<file path="config.mk">
export PLATFORM = ihp-sg13g2
export DESIGN_NAME = i2c_dac_responder
export DESIGN_NICKNAME = d
export VERILOG_FILES = /design/src/rtl/i2c_dac_responder.sv
export SDC_FILE = /design/constraint.sdc
export NUM_CORES = 1
export LEC_CHECK = 0
export BUFFER_PORTS_ARGS = -buffer_cell sg13g2_buf_2
export CORE_MARGIN = 20
export CORE_UTILIZATION = 35
export DETAILED_ROUTE_END_ITERATION = 6
export HOLD_SLACK_MARGIN = 0.06
export SLEW_MARGIN = 25
export SYNTH_ARGS = -nofsm -noshare
export SYNTH_HDL_FRONTEND = slang
export SYNTH_SLANG_ARGS = --single-unit
</file>
<file path="constraint.sdc">
create_clock -name clk -period 1.5 [get_ports clk]
set_input_delay 0.15 -clock clk [delete_from_list [all_inputs] [get_ports clk]]
set_output_delay 0.15 -clock clk [all_outputs]
set_load 0.01 [all_outputs]
</file>
<file path="src/rtl/i2c_dac_responder.sv">
// i2c_dac_responder
//   I2C target acting as the device end of a 4-channel 12-bit DAC.
//   Accepts write transactions of the form
//     START, {I2C_ADDR,0}, cmd, hi, lo, [cmd, hi, lo ...], STOP
//   and ACKs each accepted byte. A completed triplet commits a 12-bit value
//   to the selected channel register and pulses upd_valid for one cycle.
//
// Ports
//   clk          system clock
//   reset        synchronous, active-high reset
//   i2c_scl_IN   raw SCL from pad
//   i2c_sda_IN   raw SDA from pad
//   i2c_sda      open-drain SDA control (0 = drive low, 1 = release)
//   dac_a..dac_d last committed value per channel
//   upd_valid    one-cycle pulse when a channel value is committed
//   upd_channel  channel index of the commit (0=A..3=D)
//   bus_busy     high from a detected START until a detected STOP
module i2c_dac_responder #(
  parameter logic [6:0]  I2C_ADDR   = 7'b1100000,
  parameter int unsigned FILTER_LEN = 3
) (
  input  logic        clk,
  input  logic        reset,
  input  logic        i2c_scl_IN,
  input  logic        i2c_sda_IN,
  output logic        i2c_sda,
  output logic [11:0] dac_a,
  output logic [11:0] dac_b,
  output logic [11:0] dac_c,
  output logic [11:0] dac_d,
  output logic        upd_valid,
  output logic [1:0]  upd_channel,
  output logic        bus_busy
);

  typedef enum logic [3:0] {
    ST_IDLE     = 4'd0,
    ST_ADDR     = 4'd1,
    ST_ADDR_ACK = 4'd2,
    ST_CMD      = 4'd3,
    ST_CMD_ACK  = 4'd4,
    ST_HI       = 4'd5,
    ST_HI_ACK   = 4'd6,
    ST_LO       = 4'd7,
    ST_LO_ACK   = 4'd8,
    ST_IGNORE   = 4'd9
  } state_t;

  // Count value at which one more disagreeing sample flips the filtered level.
  localparam logic [3:0] FLT_LAST = 4'(FILTER_LEN - 1);

  // Synchronizer and filter state
  logic       scl_s1_q, scl_s2_q, sda_s1_q, sda_s2_q;
  logic       scl_f_q, scl_f_d, sda_f_q, sda_f_d;
  logic [3:0] scl_cnt_q, scl_cnt_d, sda_cnt_q, sda_cnt_d;
  logic       scl_prev_q, sda_prev_q;

  // Protocol state
  state_t     state_q, state_d;
  logic [3:0] bit_cnt_q, bit_cnt_d;
  logic [7:0] shift_q, shift_d;
  logic       drive_q, drive_d;
  logic [1:0] channel_q, channel_d;
  logic [11:0] value_q, value_d;
  logic       busy_q, busy_d;
  logic [11:0] dac_a_q, dac_a_d, dac_b_q, dac_b_d, dac_c_q, dac_c_d, dac_d_q, dac_d_d;
  logic       upd_valid_q, upd_valid_d;
  logic [1:0] upd_channel_q, upd_channel_d;

  // Edge and bus-condition decode on the filtered levels
  logic       scl_rise_s, scl_fall_s, start_s, stop_s;
  logic [7:0] byte_s;

  assign scl_rise_s = scl_f_q & ~scl_prev_q;
  assign scl_fall_s = ~scl_f_q & scl_prev_q;
  assign start_s    = sda_prev_q & ~sda_f_q & scl_f_q;
  assign stop_s     = ~sda_prev_q & sda_f_q & scl_f_q;
  // Byte as it stands once the current rising-edge bit is shifted in.
  assign byte_s     = {shift_q[6:0], sda_f_q};

  // Glitch filters: level flips only after FILTER_LEN disagreeing samples.
  always_comb begin
    scl_f_d   = scl_f_q;
    scl_cnt_d = 4'd0;
    sda_f_d   = sda_f_q;
    sda_cnt_d = 4'd0;
    if (scl_s2_q != scl_f_q) begin
      if (scl_cnt_q == FLT_LAST) begin
        scl_f_d = scl_s2_q;
      end else begin
        scl_cnt_d = scl_cnt_q + 4'd1;
      end
    end else begin
      scl_cnt_d = 4'd0;
    end
    if (sda_s2_q != sda_f_q) begin
      if (sda_cnt_q == FLT_LAST) begin
        sda_f_d = sda_s2_q;
      end else begin
        sda_cnt_d = sda_cnt_q + 4'd1;
      end
    end else begin
      sda_cnt_d = 4'd0;
    end
  end

  // Next-state logic for the protocol FSM, ACK drive and channel commit.
  always_comb begin
    state_d       = state_q;
    bit_cnt_d     = bit_cnt_q;
    shift_d       = shift_q;
    drive_d       = drive_q;
    channel_d     = channel_q;
    value_d       = value_q;
    busy_d        = busy_q;
    dac_a_d       = dac_a_q;
    dac_b_d       = dac_b_q;
    dac_c_d       = dac_c_q;
    dac_d_d       = dac_d_q;
    upd_valid_d   = 1'b0;
    upd_channel_d = upd_channel_q;

    if (start_s) begin
      // START / repeated START wins over everything, including ACK phases.
      state_d   = ST_ADDR;
      bit_cnt_d = 4'd0;
      drive_d   = 1'b0;
      value_d   = 12'd0;
      busy_d    = 1'b1;
    end else if (stop_s) begin
      state_d   = ST_IDLE;
      bit_cnt_d = 4'd0;
      drive_d   = 1'b0;
      value_d   = 12'd0;
      busy_d    = 1'b0;
    end else begin
      case (state_q)
        ST_ADDR, ST_CMD, ST_HI, ST_LO: begin
          if (scl_rise_s) begin
            shift_d = byte_s;
            if (bit_cnt_q == 4'd7) begin
              bit_cnt_d = 4'd0;
              case (state_q)
                ST_ADDR: begin
                  if ((byte_s[7:1] == I2C_ADDR) && (byte_s[0] == 1'b0)) begin
                    state_d = ST_ADDR_ACK;
                  end else begin
                    state_d = ST_IGNORE;
                  end
                end
                ST_CMD: begin
                  if (byte_s[7:3] == 5'b01000) begin
                    channel_d = byte_s[2:1];
                    state_d   = ST_CMD_ACK;
                  end else begin
                    state_d = ST_IGNORE;
                  end
                end
                ST_HI: begin
                  value_d[11:8] = byte_s[3:0];
                  state_d       = ST_HI_ACK;
                end
                ST_LO: begin
                  value_d[7:0] = byte_s;
                  state_d      = ST_LO_ACK;
                end
                default: state_d = ST_IGNORE;
              endcase
            end else begin
              bit_cnt_d = bit_cnt_q + 4'd1;
            end
          end else begin
            shift_d = shift_q;
          end
        end
        ST_ADDR_ACK, ST_CMD_ACK, ST_HI_ACK, ST_LO_ACK: begin
          // First falling edge here is the 8th (start driving); the next
          // one is the 9th (release and move on).
          if (scl_fall_s) begin
            if (!drive_q) begin
              drive_d = 1'b1;
            end else begin
              drive_d = 1'b0;
              case (state_q)
                ST_ADDR_ACK: state_d = ST_CMD;
                ST_CMD_ACK:  state_d = ST_HI;
                ST_HI_ACK:   state_d = ST_LO;
                ST_LO_ACK: begin
                  state_d       = ST_CMD;
                  upd_valid_d   = 1'b1;
                  upd_channel_d = channel_q;
                  case (channel_q)
                    2'd0:    dac_a_d = value_q;
                    2'd1:    dac_b_d = value_q;
                    2'd2:    dac_c_d = value_q;
                    2'd3:    dac_d_d = value_q;
                    default: dac_a_d = dac_a_q;
                  endcase
                end
                default: state_d = ST_IGNORE;
              endcase
            end
          end else begin
            drive_d = drive_q;
          end
        end
        ST_IDLE, ST_IGNORE: begin
          drive_d = 1'b0;
        end
        default: begin
          state_d = ST_IDLE;
          drive_d = 1'b0;
        end
      endcase
    end
  end

  // Register stage: synchronizers, filters, FSM and outputs.
  always_ff @(posedge clk) begin
    if (reset) begin
      scl_s1_q      <= 1'b1;
      scl_s2_q      <= 1'b1;
      sda_s1_q      <= 1'b1;
      sda_s2_q      <= 1'b1;
      scl_f_q       <= 1'b1;
      sda_f_q       <= 1'b1;
      scl_cnt_q     <= 4'd0;
      sda_cnt_q     <= 4'd0;
      scl_prev_q    <= 1'b1;
      sda_prev_q    <= 1'b1;
      state_q       <= ST_IDLE;
      bit_cnt_q     <= 4'd0;
      shift_q       <= 8'd0;
      drive_q       <= 1'b0;
      channel_q     <= 2'd0;
      value_q       <= 12'd0;
      busy_q        <= 1'b0;
      dac_a_q       <= 12'd0;
      dac_b_q       <= 12'd0;
      dac_c_q       <= 12'd0;
      dac_d_q       <= 12'd0;
      upd_valid_q   <= 1'b0;
      upd_channel_q <= 2'd0;
    end else begin
      scl_s1_q      <= i2c_scl_IN;
      scl_s2_q      <= scl_s1_q;
      sda_s1_q      <= i2c_sda_IN;
      sda_s2_q      <= sda_s1_q;
      scl_f_q       <= scl_f_d;
      sda_f_q       <= sda_f_d;
      scl_cnt_q     <= scl_cnt_d;
      sda_cnt_q     <= sda_cnt_d;
      scl_prev_q    <= scl_f_q;
      sda_prev_q    <= sda_f_q;
      state_q       <= state_d;
      bit_cnt_q     <= bit_cnt_d;
      shift_q       <= shift_d;
      drive_q       <= drive_d;
      channel_q     <= channel_d;
      value_q       <= value_d;
      busy_q        <= busy_d;
      dac_a_q       <= dac_a_d;
      dac_b_q       <= dac_b_d;
      dac_c_q       <= dac_c_d;
      dac_d_q       <= dac_d_d;
      upd_valid_q   <= upd_valid_d;
      upd_channel_q <= upd_channel_d;
    end
  end

  assign i2c_sda     = ~drive_q;
  assign dac_a       = dac_a_q;
  assign dac_b       = dac_b_q;
  assign dac_c       = dac_c_q;
  assign dac_d       = dac_d_q;
  assign upd_valid   = upd_valid_q;
  assign upd_channel = upd_channel_q;
  assign bus_busy    = busy_q;

endmodule

</file>
<file path="ihp-sg13g2_excerpts/config.mk">
# Excerpt of ihp-sg13g2/config.mk
# The design's config.mk overrides what is set with ?=.
export DONT_USE_CELLS += \
sg13g2_lgcp_1 \
sg13g2_sighold \
sg13g2_slgcp_1 \
sg13g2_dfrbp_2
export CORE_MARGIN ?= 17.5
export PLACE_DENSITY ?= 0.65
export MIN_ROUTING_LAYER    ?= Metal2
export MAX_ROUTING_LAYER    ?= Metal5
</file>
<file path="ihp-sg13g2_excerpts/tech.lef">
# Excerpt of ihp-sg13g2/lef/sg13g2_tech.lef
LAYER Metal1
  TYPE ROUTING ;
  DIRECTION HORIZONTAL ;
  PITCH 0.42 ;
  WIDTH 0.16 ;
END Metal1
LAYER Metal2
  TYPE ROUTING ;
  DIRECTION VERTICAL ;
  PITCH 0.48 ;
  WIDTH 0.20 ;
END Metal2
LAYER Metal3
  TYPE ROUTING ;
  DIRECTION HORIZONTAL ;
  PITCH 0.42 ;
  WIDTH 0.20 ;
END Metal3
LAYER Metal4
  TYPE ROUTING ;
  DIRECTION VERTICAL ;
  PITCH 0.48 ;
  WIDTH 0.20 ;
END Metal4
LAYER Metal5
  TYPE ROUTING ;
  DIRECTION HORIZONTAL ;
  PITCH 0.42 ;
  WIDTH 0.20 ;
END Metal5
# Excerpt of ihp-sg13g2/lef/sg13g2_stdcell.lef
SITE CoreSite
  CLASS CORE ;
  SIZE 0.48 BY 3.78 ;
END CoreSite
</file>
<file path="ihp-sg13g2_excerpts/setRC.tcl">
# Excerpt of ihp-sg13g2/setRC.tcl
# kohm/um and pF/um, for estimates until the routed wires are extracted.
set_layer_rc -layer Metal2 -resistance 2.53519E-03 -capacitance 1.69121E-04
set_layer_rc -layer Metal3 -resistance 1.54329E-03 -capacitance 1.82832E-04
set_layer_rc -layer Metal4 -resistance 6.31424E-04 -capacitance 1.66454E-04
set_layer_rc -layer Metal5 -resistance 6.84051E-04 -capacitance 8.57431E-05
set_wire_rc -signal -resistance 2.07259E-03 -capacitance 1.73072E-04
set_wire_rc -clock -resistance 2.48603E-03 -capacitance 1.44812E-04
</file>
<file path="ihp-sg13g2_excerpts/cells.lib">
/* Excerpt of the cell library that the flow read, with its values unchanged. It holds, for a
   selection of cell families, the type with the most total area after synthesis of the first run.
   Some cells of the worst setup path after layout of the first run are included. Delay tables are
   given for some arcs of that path, cut to the rows and columns near its slews and loads. Other
   cells, attributes and tables are omitted. */
/* ihp-sg13g2/lib/sg13g2_stdcell_typ_1p20V_25C.lib */
library (sg13g2_stdcell_typ_1p20V_25C) {
  delay_model : table_lookup;
  capacitive_load_unit (1,pf);
  leakage_power_unit : "1pW";
  time_unit : "1ns";
  voltage_unit : "1V";
  nom_temperature : 25;
  nom_voltage : 1.2;
  operating_conditions (sg13g2_stdcell_typ_1p20V_25C) {
    process : 1;
    temperature : 25;
    voltage : 1.2;
  }
  lu_table_template (TIMING_DELAY_7x7ds1) {
    variable_1 : input_net_transition;
    variable_2 : total_output_net_capacitance;
  }
  cell (sg13g2_a21oi_1) {
    area : 9.072;
    cell_leakage_power : 114.477;
    pin (Y) {
      direction : "output";
      function : "!((A1*A2)+B1)";
      max_capacitance : 0.3;
      timing () {
        related_pin : "A1";
        timing_sense : negative_unate;
        timing_type : combinational;
        cell_rise (TIMING_DELAY_7x7ds1) {
          index_1 ("0.0186, 0.0966");
          index_2 ("0.001, 0.0234");
          values ( \
            "0.0469102, 0.178703", \
            "0.0726478, 0.211162" \
          );
        }
      }
    }
    pin (A1) {
      direction : "input";
      capacitance : 0.00301392;
      rise_capacitance : 0.00298592;
      fall_capacitance : 0.00304192;
    }
    pin (A2) {
      direction : "input";
      capacitance : 0.00304949;
      rise_capacitance : 0.00309582;
      fall_capacitance : 0.00300316;
    }
    pin (B1) {
      direction : "input";
      capacitance : 0.00287829;
      rise_capacitance : 0.0029488;
      fall_capacitance : 0.00280779;
    }
  }
  cell (sg13g2_dfrbpq_1) {
    area : 48.9888;
    cell_leakage_power : 510.516;
    pin (Q) {
      direction : "output";
      function : "IQ";
      max_capacitance : 0.3;
      timing () {
        related_pin : "CLK";
        timing_sense : non_unate;
        timing_type : rising_edge;
        cell_fall (TIMING_DELAY_7x7ds1) {
          index_1 ("0.0186, 0.0966");
          index_2 ("0.001, 0.0234");
          values ( \
            "0.154285, 0.209118", \
            "0.191894, 0.246853" \
          );
        }
      }
    }
    pin (CLK) {
      direction : "input";
      capacitance : 0.00276968;
      rise_capacitance : 0.00296935;
      fall_capacitance : 0.00253673;
    }
    pin (D) {
      direction : "input";
      capacitance : 0.00141962;
      rise_capacitance : 0.00140953;
      fall_capacitance : 0.00142972;
    }
    pin (RESET_B) {
      direction : "input";
      capacitance : 0.00508666;
      rise_capacitance : 0.00509659;
      fall_capacitance : 0.00507838;
    }
    ff (IQ,IQN) {
      clear : "RESET_B'";
      clocked_on : "CLK";
      next_state : "D";
    }
  }
  cell (sg13g2_nand2_1) {
    area : 7.2576;
    cell_leakage_power : 81.2456;
    pin (Y) {
      direction : "output";
      function : "!(A*B)";
      max_capacitance : 0.3;
    }
    pin (A) {
      direction : "input";
      capacitance : 0.00288593;
      rise_capacitance : 0.00292764;
      fall_capacitance : 0.00284422;
    }
    pin (B) {
      direction : "input";
      capacitance : 0.00297812;
      rise_capacitance : 0.00309603;
      fall_capacitance : 0.0028602;
    }
  }
  cell (sg13g2_nor3_2) {
    area : 16.3296;
    pin (Y) {
      direction : "output";
      function : "!(A+B+C)";
      max_capacitance : 0.6;
      timing () {
        related_pin : "C";
        timing_sense : negative_unate;
        timing_type : combinational;
        cell_rise (TIMING_DELAY_7x7ds1) {
          index_1 ("0.0186, 0.0966, 0.174");
          index_2 ("0.001, 0.0468");
          values ( \
            "0.0462979, 0.253526", \
            "0.0695274, 0.282839", \
            "0.0837911, 0.313448" \
          );
        }
      }
    }
    pin (A) {
      direction : "input";
      capacitance : 0.00575969;
      rise_capacitance : 0.00569391;
      fall_capacitance : 0.00582547;
    }
    pin (B) {
      direction : "input";
      capacitance : 0.0057518;
      rise_capacitance : 0.00575015;
      fall_capacitance : 0.00575344;
    }
    pin (C) {
      direction : "input";
      capacitance : 0.00557185;
      rise_capacitance : 0.00574315;
      fall_capacitance : 0.00540054;
    }
  }
  cell (sg13g2_or4_1) {
    area : 14.5152;
    pin (X) {
      direction : "output";
      function : "(A+B+C+D)";
      max_capacitance : 0.3;
      timing () {
        related_pin : "B";
        timing_sense : positive_unate;
        timing_type : combinational;
        cell_fall (TIMING_DELAY_7x7ds1) {
          index_1 ("0.0186, 0.0966, 0.174");
          index_2 ("0.039, 0.0648");
          values ( \
            "0.309495, 0.371542", \
            "0.336359, 0.39829", \
            "0.35701, 0.419156" \
          );
        }
      }
    }
    pin (A) {
      direction : "input";
      capacitance : 0.00258785;
      rise_capacitance : 0.00260102;
      fall_capacitance : 0.00257468;
    }
    pin (B) {
      direction : "input";
      capacitance : 0.00249715;
      rise_capacitance : 0.00253225;
      fall_capacitance : 0.00246206;
    }
    pin (C) {
      direction : "input";
      capacitance : 0.00246439;
      rise_capacitance : 0.00251537;
      fall_capacitance : 0.00241342;
    }
    pin (D) {
      direction : "input";
      capacitance : 0.00238229;
      rise_capacitance : 0.00248657;
      fall_capacitance : 0.00227801;
    }
  }
}
</file>
Word level (Yosys, flattened, before mapping)

Index checks and enable logic that the tools add are counted.

Bits in registers: 98
Input bits: 4
Output and inout port bits: 53

$add $sub $neg: 3
Equality and inequality tests: 28
Muxes and demuxes: 18
Bitwise logic cells: 19
Reduce and logical (&&, ||, !) cells: 27

Operators by type and width:

| operator                                                        | number |
|---|---|
| 7-bit AND reduction                                             | 5 |
| 4-bit two-way mux                                               | 7 |
| 4-bit case mux with 3 select lines                              | 2 |
| 4-bit by 3-bit == test with 1-bit output, second input constant | 5 |
| 4-bit by 2-bit == test with 1-bit output, second input constant | 4 |
| 4-bit inequality test, second input constant                    | 4 |
| 4-bit case mux with 4 select lines                              | 1 |
| 1-bit NOT                                                       | 13 |
| 4-bit by 1-bit adder with 4-bit output, second input constant   | 3 |
| 4-bit AND reduction                                             | 3 |
| 5-bit AND reduction                                             | 2 |
| 3-bit OR reduction                                              | 3 |
| 4-bit == test, second input constant                            | 2 |
| 2-bit inequality test, second input constant                    | 4 |
| 2-bit AND reduction                                             | 4 |
| 4-bit OR reduction                                              | 2 |
| 7-bit == test, second input constant                            | 1 |
| 1-bit two-way mux                                               | 7 |
| 1-bit AND                                                       | 6 |
| 6-bit AND reduction                                             | 1 |
| 6-bit OR reduction                                              | 1 |
| 5-bit by 4-bit == test with 1-bit output, second input constant | 1 |
| 2-bit == test, second input constant                            | 2 |
| 4-bit by 1-bit == test with 1-bit output, second input constant | 1 |
| 9 further kinds                                                 | 11 |

Longest topological paths before layout

Gate-level depths: netlist of the first run.

Depth in word-level cells: 9
Mapped depth: 8
Mapped depth without buffers: 5

Least setup slack after synthesis of the first run

Ideal clock, no wire load.

Path kind: register -> register
Start: register scl_f_q
End: register dac_b_q[4], in the netlist dac_b[4]
Setup time: 126 ps
Arrival: 1064 ps
Required time: 1374 ps
Setup slack: 311 ps
Stages on the path, launching flop included: 9
Buffers on the path: 3
Clock period less this slack: 1189 ps
Cell sequence: dfrbpq_1 -> buf_16 -> nand2b_2 -> or4_1 -> buf_4 -> nor3_2 -> buf_8 -> nand2_1 -> a21oi_2

Longest elaborated chain between the ends: 3
Elaborated cells between the ends (all ways): 7
Classes of those cells: bitwise: 6; reduce/logical: 1

Ends and longest elaborated chain:

| item                                                    | RTL line | text |
|---|---|---|
| start, declared                                         | 54       | `logic scl_f_q, scl_f_d, sda_f_q, sda_f_d;` |
| start signal, assigned                                  | 249      | `scl_f_q <= scl_f_d;` |
| 1-bit AND (tied with other cells)                       | 77       | `assign stop_s = ~sda_prev_q & sda_f_q & scl_f_q;` |
| 1-bit NOT (no line) / 1-bit AND (equally long branches) | --       |  |
| 7-bit AND reduction (no line) (*)                       | --       |  |
| end signal, assigned                                    | 239      | `dac_b_q <= 12'd0;` |
| end signal, assigned                                    | 263      | `dac_b_q <= dac_b_d;` |
| end, declared                                           | 66       | `logic [11:0] dac_a_q, dac_a_d, dac_b_q, dac_b_d, dac_c_q, dac_c_d, dac_d_q, dac_d_d;` |

Every way passes the cells marked *; elsewhere a longest branch is shown, timed or not.
A chain may end at the register's enable or synchronous reset.

Worst setup path after layout of the first run

Start: register state_q[1]
End: register dac_b_q[8], in the netlist dac_b[8]

Longest elaborated chain between the ends: 3
Elaborated cells between the ends (all ways): 6
Classes of those cells: eq/ne: 4; reduce/logical: 2

Ends and longest elaborated chain:

| item                                                             | RTL line | text |
|---|---|---|
| start, declared                                                  | 59       | `state_t state_q, state_d;` |
| start signal, assigned                                           | 255      | `state_q <= state_d;` |
| 4-bit by 2-bit == test with 1-bit output (tied with other cells) | 137      | `case (state_q)` |
| 4-bit OR reduction                                               | 137      |  |
| 7-bit AND reduction (no line) (*)                                | --       |  |

Marked as above.

Cells and area after synthesis of the first run, for the excerpt's cell types

Cells by type:

| cell type        | number | total area (µm²) |
|---|---|---|
| dfrbpq_1         | 98     | 4800.9 |
| nand2_1          | 125    | 907.2 |
| a21oi_1          | 67     | 607.8 |
| nor3_2           | 4      | 65.3 |
| or4_1            | 1      | 14.5 |
| other types (31) | 175    | 1928.7 |
| all cells        | 470    | 8324.5 |

Worst setup path after layout of the first run, arc by arc

Extracted parasitics: loads include the wires, and delays are computed at the effective capacitance, not at the whole load.

Path kind: register -> register
Clock arrival at the launching flip-flop: 0.2967 ns

Arc by arc:

| cell type | arc      | edge in and out | wire delay to the input (ns) | input transition (ns) | fanout | load capacitance (pF) | arc delay (ns) |
|---|---|---|---|---|---|---|---|
| dfrbpq_1  | CLK -> Q | rise -> fall    | 0.0000                       | 0.0305                | 3      | 0.0096                | 0.1810 |
| or2_2     | A -> X   | fall -> fall    | 0.0000                       | 0.0381                | 4      | 0.0219                | 0.1640 |
| or4_1     | B -> X   | fall -> fall    | 0.0002                       | 0.0598                | 7      | 0.0428                | 0.3322 |
| nor3_2    | C -> Y   | fall -> rise    | 0.0007                       | 0.1582                | 4      | 0.0266                | 0.2071 |
| buf_1     | A -> X   | rise -> rise    | 0.0005                       | 0.2068                | 6      | 0.0314                | 0.1995 |
| nand2_1   | B -> Y   | rise -> fall    | 0.0005                       | 0.1343                | 1      | 0.0064                | 0.0940 |
| a21oi_1   | A1 -> Y  | fall -> rise    | 0.0001                       | 0.0631                | 1      | 0.0042                | 0.0807 |

Arrival: 1.5572 ns
Required time: 1.6679 ns
Setup slack: 0.1108 ns

==> impl_table.tex, run 1 <==
\begin{tabular}{lr}
\hline
Metric & Value \\
\hline
\multicolumn{2}{l}{\textbf{Routing}} \\
Routed wirelength normalized by instance count & 21.8 um \\
Routed wire length & 14600 um \\
Via total after detailed routing & 3556 \\
Vias per Instance & 5.32 \\
Metal3 routed wirelength & 6180 um \\
First drt pass iteration count & 4 \\
Metal4 routed WL & 165 um \\
Number of nets still failing antenna checks after routing & 0 \\
Post-detailed-route DRC marker count & 0 \\
Metal2 wire length & 8260 um \\
Number of DRC markers after the initial detailed-route iteration & 176 \\
\multicolumn{2}{l}{\textbf{Timing}} \\
Setup slack after layout & 0.111 ns \\
Max Clock Skew & 0.00517 ns \\
Maximum operating frequency & 720 MHz \\
Number of endpoints with negative hold slack in the final report & 0 \\
Max\_slew headroom & 88.3\% \\
Actual transition at the worst max-transition pin & 0.295 ns \\
Setup repair after global routing missed its margin & no \\
Number of setup violations in the final report & 0 \\
Number of max-fanout violations in the final report & 1 \\
Min Clock Period, post-route & 1.39 ns \\
Fin. max-slew vios & 0 \\
Setup\_tns & 0 ns \\
Final clock period utilization by the worst path & 92.6\% \\
\multicolumn{2}{l}{\textbf{Placement}} \\
Inst Count DP & 635 \\
Count of input and output buffers & 56 \\
Post-DP HPWL & 11400 um \\
GP Congestion & 0.463 \\
Worst setup slack before clock tree synthesis & 0.122 ns \\
\multicolumn{2}{l}{\textbf{Clock tree}} \\
TritonCTS clock tree & built \\
Number of clock sinks & 98 \\
Buffer type at the clock tree root & buf\_8 \\
H-tree depth & 4 \\
Maximum number of buffers from clock root to sink & 2 \\
Clk slew on worst S/H paths & 0.03 ns \\
Num CTS Buffers & 17 \\
Clock latency at the later pin of the worst-skew pair & 0.30 ns \\
Number of buffers inserted by post-CTS setup repair & 0 \\
\multicolumn{2}{l}{\textbf{Floorplan}} \\
Die Outline Area & 0.0377 mm\^{}2 \\
Placement row count & 40 \\
Vert. Die Dim & 194 um \\
Number of top-level pins & 57 \\
Overall die width & 194 um \\
Number of tap cells added at floorplan & 0 \\
Initial Util & 35.8\% \\
Area of the core region & 0.0232 mm\^{}2 \\
\multicolumn{2}{l}{\textbf{Outcome}} \\
Outcome & complete, but fails checks \\
Violated checks & max-fanout violations \\
\multicolumn{2}{l}{\textbf{Synth}} \\
Sequential element share of the synthesized area & 57.7\% \\
Synthesized flop and latch total & 98 \\
Number of instances in the synthesized netlist & 470 \\
Per-instance average area after synthesis & 17.7 um\^{}2 \\
Yosys cell types & 36 \\
Post-Syn Area & 0.00832 mm\^{}2 \\
Area share of the leading cell type in the synthesized netlist & 57.7\% \\
Library cell with the largest summed area after synthesis & dfrbpq\_1 \\
Synthesis Warnings & 1 \\
Leading cell types by total area after synthesis & dfrbpq\_1 58\%, nand2\_1 11\%, a21oi\_1 7.3\% \\
\multicolumn{2}{l}{\textbf{Power and ir drop}} \\
Power density over cell area & 581 mW/mm\^{}2 \\
Maximum resistive drop on vdd & 17.6 mV \\
Leakage & 0.852 uW \\
Final Power & 6020 uW \\
\multicolumn{2}{l}{\textbf{Final layout}} \\
Total number of nets in the final design & 661 \\
Area used by sequential logic in the layout & 0.00480 mm\^{}2 \\
Most frequent cells in the layout & 125 x nand2\_1, 98 x dfrbpq\_1, 98 x tiehi \\
Fraction of final layout cells with drive strength greater than 1 & 13.9\% \\
Leading cell type in the layout, fill and taps excluded & nand2\_1 \\
Count of filler cells inserted in the layout & 1400 \\
Number of standard cells in the layout, taps in and fillers out & 669 \\
ANT cells & 0 \\
Area used by multi-input combinational logic & 0.00310 mm\^{}2 \\
Synth-to-layout area growth & 24.5\% \\
Fraction of the core area covered by cells at the end of the flow & 44.6\% \\
\multicolumn{2}{l}{\textbf{Worst setup path}} \\
CP required & 1.67 ns \\
Max FO, Critical Path & 7 \\
Crit. End Element & flop \\
Type of the worst setup path & flop to flop \\
Signal arrival time at the worst endpoint & 1.56 ns \\
Crit path launch type & flop \\
\multicolumn{2}{l}{\textbf{Global routing}} \\
Via count of the first global-routing pass & 3596 \\
Global route total overflow & 0 \\
Global-route usage over all layers & 5.47\% \\
Maximum number of pins on one net before global-route repair & 17 \\
First-pass GRT wire length & 23300 um \\
Antenna violations before repair & 0 \\
\multicolumn{2}{l}{\textbf{Hold path}} \\
Path category of the worst min-delay check & flop to flop \\
\multicolumn{2}{l}{\textbf{Run}} \\
Max-cap viol count & 0 \\
\hline
\end{tabular}
cell families after synthesis:
logic type | synth area share [%]
other cells | 0.0872
xor+xnor | 2.27
flops | 57.7
compound gates | 9.87
simple gates | 22.9
mux | 2.18
buf+inv | 5.03
state kept, by name, summed over array words and instances, names as in the netlist, 2 cells and up:
register     flops
bit_cnt_q        4
channel_q        2
dac_a           12
dac_b           12
dac_c           12
dac_d           12
scl_cnt_q        4
sda_cnt_q        4
shift_q          7
state_q          4
upd_channel      2
value_q         12
through the flow:
| step | hold slack, ns | instance area (um^2) |
|---|---|---|
| floorplan | 0.255 | 9030 |
| finish | 0.284 | 10400 |
| global route | 0.291 | 10400 |
| CTS | 0.285 | 10400 |
| global placement | 0.271 | 9490 |
| detailed placement | 0.273 | 9490 |
synth_stat cells, drive strengths merged:
cell	instances
a21o	4
a21oi	71
a221oi	1
and2	12
and4	1
buf	27
dfrbpq	98
inv	9
mux2	10
nand2	128
nand2b	14
nand3	11
nand3b	2
nand4	6
nor2	19
nor2b	3
nor3	11
nor4	6
o21ai	10
or2	8
or3	4
or4	1
tiehi	1
xnor2	6
xor2	7
path summary, 6_finish.rpt:
path	slack, ns	from	depth (start not counted)	to
max	0.11	state_q[1]	6	dac_b[8]
min reg2reg	0.28	sda_s1_q	1	sda_s2_q
max reg2reg	0.11	state_q[1]	6	dac_b[8]
min	0.28	sda_s1_q	1	sda_s2_q
metal layers:
layer | share of wire, % | track usage (%) | vias to the layer above
Metal1 | - | - | 1933
Metal3 | 42 | 8.04 | 38
Metal2 | 57 | 14.6 | 1585
Metal4 | 1.1 | 0 | 0
Metal5 | 0 | 0 | -
area by class of cell:
type,count,area share (%)
repair buffers,98,8.49
flip-flops and latches,98,46.3
tie cells,98,6.86
inverters,9,0.473
clock inverters,14,0.735
multi-input cells,335,29.9
clock buffers,17,7.23
worst max-delay path: stages, from the launching register on:
cell and delay (ns):
dfrbpq_1 0.18, or2_2 0.16, or4_1 0.33, nor3_2 0.21, buf_1 0.20, nand2_1 0.09
a21oi_1 0.08
what timing repair did:
action,in CTS,in global routing
hold buffers,3,0
gates resized for setup,0,0
hold endpoints to repair,3,0
report_power, final:
part           switching, uW  total [uW]  internal, uW
sequential              2.54        3520          3520
clock                    798        2420          1620
combinational           58.6        75.4          16.8
(Power assumes the default switching activity.)
==> run 2, diff against run 1 <==
Settings changed: RECOVER_POWER set to 100, SKIP_LAST_GASP set to 1.
==> run 2 against run 1 <==
Compared with the run above:
- the flow still finishes with violations (max-fanout violations)
- worst setup slack improved by 0.0044 ns
- sequential share of layout area is 0.67 points higher
- clock power about the same
- register-to-register slack is essentially flat
- largest cell class unchanged
==> impl_table.tex, run 2 (synthesis results as in run 1) <==
\begin{tabular}{lr}
\hline
Metric & Value \\
\hline
\multicolumn{2}{l}{\textbf{Outcome}} \\
Outcome & complete, but fails checks \\
Violated checks & max-fanout violations \\
\multicolumn{2}{l}{\textbf{Power and ir drop}} \\
Switching Power & 861 uW (+0.17\%) \\
Switching share of total power & 14.3\% (+0.021 points) \\
Internal power summed over all cells & 5160 uW (about the same) \\
Leakage & 0.852 uW (about the same) \\
Maximum resistive drop on vdd & 18.2 mV (+3.7\%) \\
Power density over cell area & 589 mW/mm\^{}2 (+1.5\%) \\
Comb power frac & 1.2\% (about the same) \\
Sequential cell fraction of total power & 58.5\% (about the same) \\
Clock network fraction of design power & 40.3\% (about the same) \\
\multicolumn{2}{l}{\textbf{Timing}} \\
Number of max-fanout violations in the final report & 1 (unchanged) \\
Setup repair after global routing missed its margin & no \\
Actual transition at the worst max-transition pin & 0.295 ns (+0.000225 ns) \\
Final clock period utilization by the worst path & 92.3\% (-0.29 points) \\
Setup\_tns & 0 ns (unchanged) \\
Min Clock Period, post-route & 1.38 ns (-0.00438 ns) \\
Maximum operating frequency & 722 MHz (+0.32\%) \\
Worst hold slack across all endpoints & 0.284 ns (-0.0000140 ns) \\
Number of setup violations in the final report & 0 (unchanged) \\
Max Clock Skew & 0.00510 ns (-0.0000725 ns) \\
Setup slack after layout & 0.115 ns (+0.00439 ns) \\
Max\_slew headroom & 88.2\% (about the same) \\
Number of endpoints with negative hold slack in the final report & 0 (unchanged) \\
Fin. max-slew vios & 0 (unchanged) \\
\multicolumn{2}{l}{\textbf{Clock tree}} \\
Maximum number of buffers from clock root to sink & 2 (unchanged) \\
Clock latency at the later pin of the worst-skew pair & 0.30 ns (about the same) \\
Number of buffers inserted by post-CTS setup repair & 0 (unchanged) \\
Num CTS Buffers & 17 (unchanged) \\
Buffer type at the clock tree root & buf\_8 \\
TritonCTS clock tree & built \\
Clk slew on worst S/H paths & 0.03 ns (about the same) \\
Number of clock sinks & 98 (unchanged) \\
H-tree depth & 4 (unchanged) \\
\multicolumn{2}{l}{\textbf{Placement}} \\
Post-DP HPWL & 11400 um (unchanged) \\
Count of input and output buffers & 56 (unchanged) \\
GP Congestion & 0.463 (unchanged) \\
Placed cell areas & 0.00949 mm\^{}2 (unchanged) \\
Worst setup slack before clock tree synthesis & 0.122 ns (unchanged) \\
Inst Count DP & 635 (unchanged) \\
\multicolumn{2}{l}{\textbf{Routing}} \\
Via total after detailed routing & 3566 (+0.28\%) \\
Metal2 wire length & 8220 um (-0.47\%) \\
Post-detailed-route DRC marker count & 0 (unchanged) \\
Vias per Instance & 5.33 (+0.28\%) \\
Metal3 routed wirelength & 6140 um (-0.70\%) \\
Metal4 routed WL & 168 um (+1.8\%) \\
First drt pass iteration count & 4 (unchanged) \\
Number of nets still failing antenna checks after routing & 0 (unchanged) \\
Routed wire length & 14500 um (-0.54\%) \\
Routed wirelength normalized by instance count & 21.7 um (-0.54\%) \\
Number of DRC markers after the initial detailed-route iteration & 153 (-13\%) \\
\multicolumn{2}{l}{\textbf{Final layout}} \\
Number of standard cells in the layout, taps in and fillers out & 669 (unchanged) \\
Total number of nets in the final design & 661 (unchanged) \\
Leading cell type in the layout, fill and taps excluded & nand2\_1 \\
Count of filler cells inserted in the layout & 1428 (+2.0\%) \\
Most frequent cells in the layout & 128 x nand2\_1, 98 x dfrbpq\_1, 98 x tiehi \\
ANT cells & 0 (unchanged) \\
Fraction of final layout cells with drive strength greater than 1 & 4.93\% (-9.0 points) \\
Cell area after layout & 0.0102 mm\^{}2 (-1.4\%) \\
Synth-to-layout area growth & 22.7\% \\
\multicolumn{2}{l}{\textbf{Floorplan}} \\
Placement row count & 40 (unchanged) \\
Number of top-level pins & 57 (unchanged) \\
Vert. Die Dim & 194 um (unchanged) \\
Area of the core region & 0.0232 mm\^{}2 (unchanged) \\
Number of tap cells added at floorplan & 0 (unchanged) \\
Die Outline Area & 0.0377 mm\^{}2 (unchanged) \\
Overall die width & 194 um (unchanged) \\
Initial Util & 35.8\% (unchanged) \\
\multicolumn{2}{l}{\textbf{Global routing}} \\
Antenna violations before repair & 0 (unchanged) \\
Via count of the first global-routing pass & 3596 (unchanged) \\
Global route total overflow & 0 (unchanged) \\
Maximum number of pins on one net before global-route repair & 17 (unchanged) \\
Global-route usage over all layers & 5.47\% (unchanged) \\
First-pass GRT wire length & 23300 um (unchanged) \\
\multicolumn{2}{l}{\textbf{Worst setup path}} \\
CP required & 1.67 ns (about the same) \\
Crit path launch type & flop \\
Worst-path cell chain & or2\_2, or4\_1, nor3\_2, buf\_1, nand2\_1, a21oi\_1 \\
Type of the worst setup path & flop to flop \\
Signal arrival time at the worst endpoint & 1.55 ns (about the same) \\
Slowest stage cell on the critical path & or4\_1 \\
Crit. End Element & flop \\
Max stage delay on crit path & 0.33 ns (about the same) \\
CP top delay family & simple AND/OR/NAND/NOR gates \\
Buffers plus inverters on the worst setup path & 1 (unchanged) \\
Max FO, Critical Path & 7 (unchanged) \\
\multicolumn{2}{l}{\textbf{Hold path}} \\
Path category of the worst min-delay check & flop to flop \\
\multicolumn{2}{l}{\textbf{Run}} \\
Max-cap viol count & 0 (unchanged) \\
\hline
\end{tabular}
==> run 2: cell count changes in the layout (fill, tap and decap cells not counted) <==
cell / delta
a21oi_1: +1
buf_2: -54
a21oi_2: -1
nand2_2: -3
buf_1: +56
buf_8: -2
nand2_1: +3
==> run 2: through the flow <==
| stage | utilization [%] | power (uW) |
|---|---|---|
| global placement | 40.9 | 3620 |
| finish | 44.0 | 6020 |
| global route | 44.0 | 6180 |
| detailed placement | 40.9 | 3620 |
| floorplan | - | 3600 |
| CTS | 44.6 | 6070 |
==> run 2: area by class of cell <==
| cell class | count | area, um^2 | area share [%] |
|---|---|---|---|
| Inverter | 9 | 49.0 | 0.479 |
| Tie cell | 98 | 711 | 6.96 |
| Timing Repair Buffer | 98 | 749 | 7.33 |
| Multi-Input combinational cell | 335 | 3080 | 30.2 |
| Sequential cell | 98 | 4800 | 47.0 |
| Clock buffer | 17 | 749 | 7.33 |
| Clock inverter | 14 | 76.2 | 0.746 |
==> run 2: timing repair <==
action                     in CTS  in global routing
setup endpoints to repair       0                  0
hold endpoints to repair        3                  0
gates resized for setup         0                  0
hold buffers                    3                  0
==> run 2: routing by layer <==
layer / global-route usage (%) / vias up / part of all wire, %
Metal5: 0 / - / 0
Metal1: - / 1932 / -
Metal2: 14.6 / 1592 / 57
Metal4: 0 / 0 / 1.2
Metal3: 8.04 / 42 / 42
==> run 2: power groups by stage <==
stage / logic, uW / registers [uW] / clock network, uW
2_1_floorplan: 50.3 / 3550 / 0
3_3_place_gp: 65.9 / 3550 / 0
3_5_place_dp: 66.4 / 3550 / 0
4_1_cts: 71.3 / 3520 / 2480
5_1_grt: 87.4 / 3520 / 2570
6_report: 74.8 / 3520 / 2420
==> run 2: final timing paths <==
path | startpoint | end | slack, ns | depth (start not counted)
max | state_q[1] | dac_b[8] | 0.12 | 6
max reg2reg | state_q[1] | dac_b[8] | 0.12 | 6
min reg2reg | sda_s1_q | sda_s2_q | 0.28 | 1
min | sda_s1_q | sda_s2_q | 0.28 | 1
==> run 2: worst reg2reg max path, stage delays in order, from the launching register on <==
cell and delay (ns):
dfrbpq_1 0.18, or2_2 0.16, or4_1 0.33, nor3_2 0.21, buf_1 0.20, nand2_1 0.09, a21oi_1 0.08
==> run 3, diff against run 2 <==
Settings changed: HOLD_SLACK_MARGIN 0.06 to 0.05.
Clock period 1.5 ns to 1.6 ns, I/O delays scaled along.
==> run 3 against run 2 <==
Compared with the run above:
- the run still ends with max-fanout violations unresolved
- hold slack worse by 0.18 ns
- final cell count down 0.90%
- clock power down 6%
- fmax down 3.6%
- clock skew down 0.00098 ns
- via count about the same
- routed wire length down 0.34%
- die area unchanged
- clock-buffer cell count unchanged
- first-iteration DRC count up 14%
- worst setup slack better by 0.048 ns
- critical path type unchanged
- largest cell class unchanged
==> impl_table.tex, run 3 (synthesis results as in run 1) <==
\begin{tabular}{lr}
\hline
Metric & Value \\
\hline
\multicolumn{2}{l}{\textbf{Outcome}} \\
Outcome & complete, but fails checks \\
Violated checks & max-fanout violations \\
\multicolumn{2}{l}{\textbf{Final layout}} \\
Leading cell type in the layout, fill and taps excluded & nand2\_1 \\
Count of filler cells inserted in the layout & 1409 (-1.3\%) \\
Fraction of final layout cells with drive strength greater than 1 & 5.58\% (+0.65 points) \\
Synth-to-layout area growth & 22.3\% \\
Total number of nets in the final design & 655 (-0.91\%) \\
Cell area after layout & 0.0102 mm\^{}2 (-0.36\%) \\
Most frequent cells in the layout & 127 x nand2\_1, 98 x dfrbpq\_1, 98 x tiehi \\
ANT cells & 0 (unchanged) \\
\multicolumn{2}{l}{\textbf{Timing}} \\
Setup\_tns & 0 ns (unchanged) \\
Actual transition at the worst max-transition pin & 0.293 ns (-0.00131 ns) \\
Fin. max-slew vios & 0 (unchanged) \\
Min Clock Period, post-route & 1.44 ns (+0.0521 ns) \\
Number of endpoints with negative hold slack in the final report & 0 (unchanged) \\
Maximum operating frequency & 696 MHz (-3.6\%) \\
Max\_slew headroom & 88.3\% (about the same) \\
Setup repair after global routing missed its margin & no \\
Final clock period utilization by the worst path & 89.8\% (-2.5 points) \\
Number of setup violations in the final report & 0 (unchanged) \\
Setup slack after layout & 0.163 ns (+0.0479 ns) \\
Max Clock Skew & 0.00412 ns (-0.000976 ns) \\
Number of max-fanout violations in the final report & 1 (unchanged) \\
\multicolumn{2}{l}{\textbf{Placement}} \\
Count of input and output buffers & 56 (unchanged) \\
GP Congestion & 0.463 (about the same) \\
Post-DP HPWL & 11300 um (-0.82\%) \\
Placed cell areas & 0.00943 mm\^{}2 (-0.57\%) \\
Worst setup slack before clock tree synthesis & 0.160 ns (+0.0380 ns) \\
\multicolumn{2}{l}{\textbf{Routing}} \\
Routed wirelength normalized by instance count & 21.8 um (+0.56\%) \\
Post-detailed-route DRC marker count & 0 (unchanged) \\
Metal4 routed WL & 488 um (+190\%) \\
Routed wire length & 14500 um (-0.34\%) \\
Via total after detailed routing & 3565 (-0.028\%) \\
Vias per Instance & 5.38 (+0.88\%) \\
Metal3 routed wirelength & 6210 um (+1.1\%) \\
Metal2 wire length & 7780 um (-5.4\%) \\
Number of DRC markers after the initial detailed-route iteration & 175 (+14\%) \\
First drt pass iteration count & 4 (unchanged) \\
Number of nets still failing antenna checks after routing & 0 (unchanged) \\
\multicolumn{2}{l}{\textbf{Clock tree}} \\
TritonCTS clock tree & built \\
Maximum number of buffers from clock root to sink & 2 (unchanged) \\
\# resized after CTS & 0 (unchanged) \\
Buffer type at the clock tree root & buf\_8 \\
Number of clock sinks & 98 (unchanged) \\
Clock latency at the later pin of the worst-skew pair & 0.30 ns (about the same) \\
Clk slew on worst S/H paths & 0.03 ns (about the same) \\
Num CTS Buffers & 17 (unchanged) \\
H-tree depth & 4 (unchanged) \\
\multicolumn{2}{l}{\textbf{Floorplan}} \\
Overall die width & 194 um (unchanged) \\
Initial Util & 35.8\% (unchanged) \\
Number of top-level pins & 57 (unchanged) \\
Vert. Die Dim & 194 um (unchanged) \\
Placement row count & 40 (unchanged) \\
Die Outline Area & 0.0377 mm\^{}2 (unchanged) \\
Number of tap cells added at floorplan & 0 (unchanged) \\
Area of the core region & 0.0232 mm\^{}2 (unchanged) \\
\multicolumn{2}{l}{\textbf{Power and ir drop}} \\
Final Power & 5650 uW (-6.2\%) \\
Power density over cell area & 555 mW/mm\^{}2 (-5.9\%) \\
Leakage & 0.860 uW (+0.90\%) \\
Maximum resistive drop on vdd & 9.34 mV (-49\%) \\
\multicolumn{2}{l}{\textbf{Global routing}} \\
Antenna violations before repair & 0 (unchanged) \\
Maximum number of pins on one net before global-route repair & 17 (unchanged) \\
Global route total overflow & 0 (unchanged) \\
Via count of the first global-routing pass & 3606 (+0.28\%) \\
Global-route usage over all layers & 5.31\% (-0.16 points) \\
First-pass GRT wire length & 22700 um (-2.7\%) \\
\multicolumn{2}{l}{\textbf{Worst setup path}} \\
Crit path launch type & flop \\
Crit. End Element & flop \\
Buffers plus inverters on the worst setup path & 1 (unchanged) \\
CP top delay family & simple AND/OR/NAND/NOR gates \\
Number of logic stages on the critical path including buffering & 6 (unchanged) \\
Type of the worst setup path & flop to flop \\
Slowest stage cell on the critical path & or4\_1 \\
Max stage delay on crit path & 0.32 ns (about the same) \\
Max FO, Critical Path & 8 (+1) \\
Worst-path cell chain & nand2b\_2, or4\_1, nor3\_2, buf\_1, nand2\_1, a21oi\_1 \\
CP required & 1.77 ns (+0.10 ns) \\
R2R depth & 6 (unchanged) \\
Signal arrival time at the worst endpoint & 1.61 ns (+0.06 ns) \\
\multicolumn{2}{l}{\textbf{Hold path}} \\
Hold Path Cell Cnt & 2 (+1) \\
Path category of the worst min-delay check & input pin to flop \\
\multicolumn{2}{l}{\textbf{Run}} \\
Max-cap viol count & 0 (unchanged) \\
\hline
\end{tabular}
## run 3: cell types whose count changed in the layout (fill, tap and decap cells not counted), sizes merged
cell / before / now
buf: 112 / 107
dlygate4sd3: 3 / 2
## run 3: worst register-to-register path, stage delays in order (launching register included)
cell and delay (ns):
dfrbpq_1 0.21, nand2b_2 0.19, or4_1 0.32, nor3_2 0.19, buf_1 0.22, nand2_1 0.09, a21oi_1 0.08
## run 3: what timing repair did
| action | 4_1_cts | 5_1_grt |
|---|---|---|
| hold endpoints to repair | 2 | 0 |
| setup buffers | 0 | 0 |
| hold buffers | 2 | 0 |
## run 3: per-stage QoR
stage	hold slack [ns]	std cells	util, %
final	0.100	663	43.8
after floorplan	0.265	567	-
after global routing	0.0955	663	43.8
after detailed placement	0.271	630	40.6
after CTS	0.0863	663	44.3
after global placement	0.271	630	40.6
## run 3: cell type report
cell class | count | area [um^2] | area share, %
clock buffer | 17 | 749 | 7.36
clock inverter | 14 | 76.2 | 0.749
inverter | 9 | 49.0 | 0.481
multi-input combinational | 335 | 3080 | 30.3
sequential | 98 | 4800 | 47.2
tie | 98 | 711 | 6.99
timing repair buffer | 92 | 711 | 6.99
## run 3: where the power goes
| part | total, uW | internal [uW] | switching [uW] |
|---|---|---|---|
| Combinational | 68.4 | 14.2 | 54.2 |
| Sequential | 3300 | 3300 | 2.49 |
| Clock | 2280 | 1520 | 754 |
| Total | 5650 | 4840 | 810 |
## run 3: final timing paths
check	from	end	slack, ns
hold reg to reg	scl_s1_q	scl_s2_q	0.28
hold / removal	reset	sda_prev_q	0.10
setup / recovery	scl_f_q	dac_c[10]	0.16
setup reg to reg	scl_f_q	dac_c[10]	0.16
## run 3: layer usage
layer / GRT usage (%) / share of wire (%) / vias up
Metal5: 0 / 0.0069 / -
Metal4: 0.287 / 3.4 / 2
Metal3: 8.05 / 43 / 65
Metal2: 13.5 / 54 / 1579
Metal1: - / - / 1919
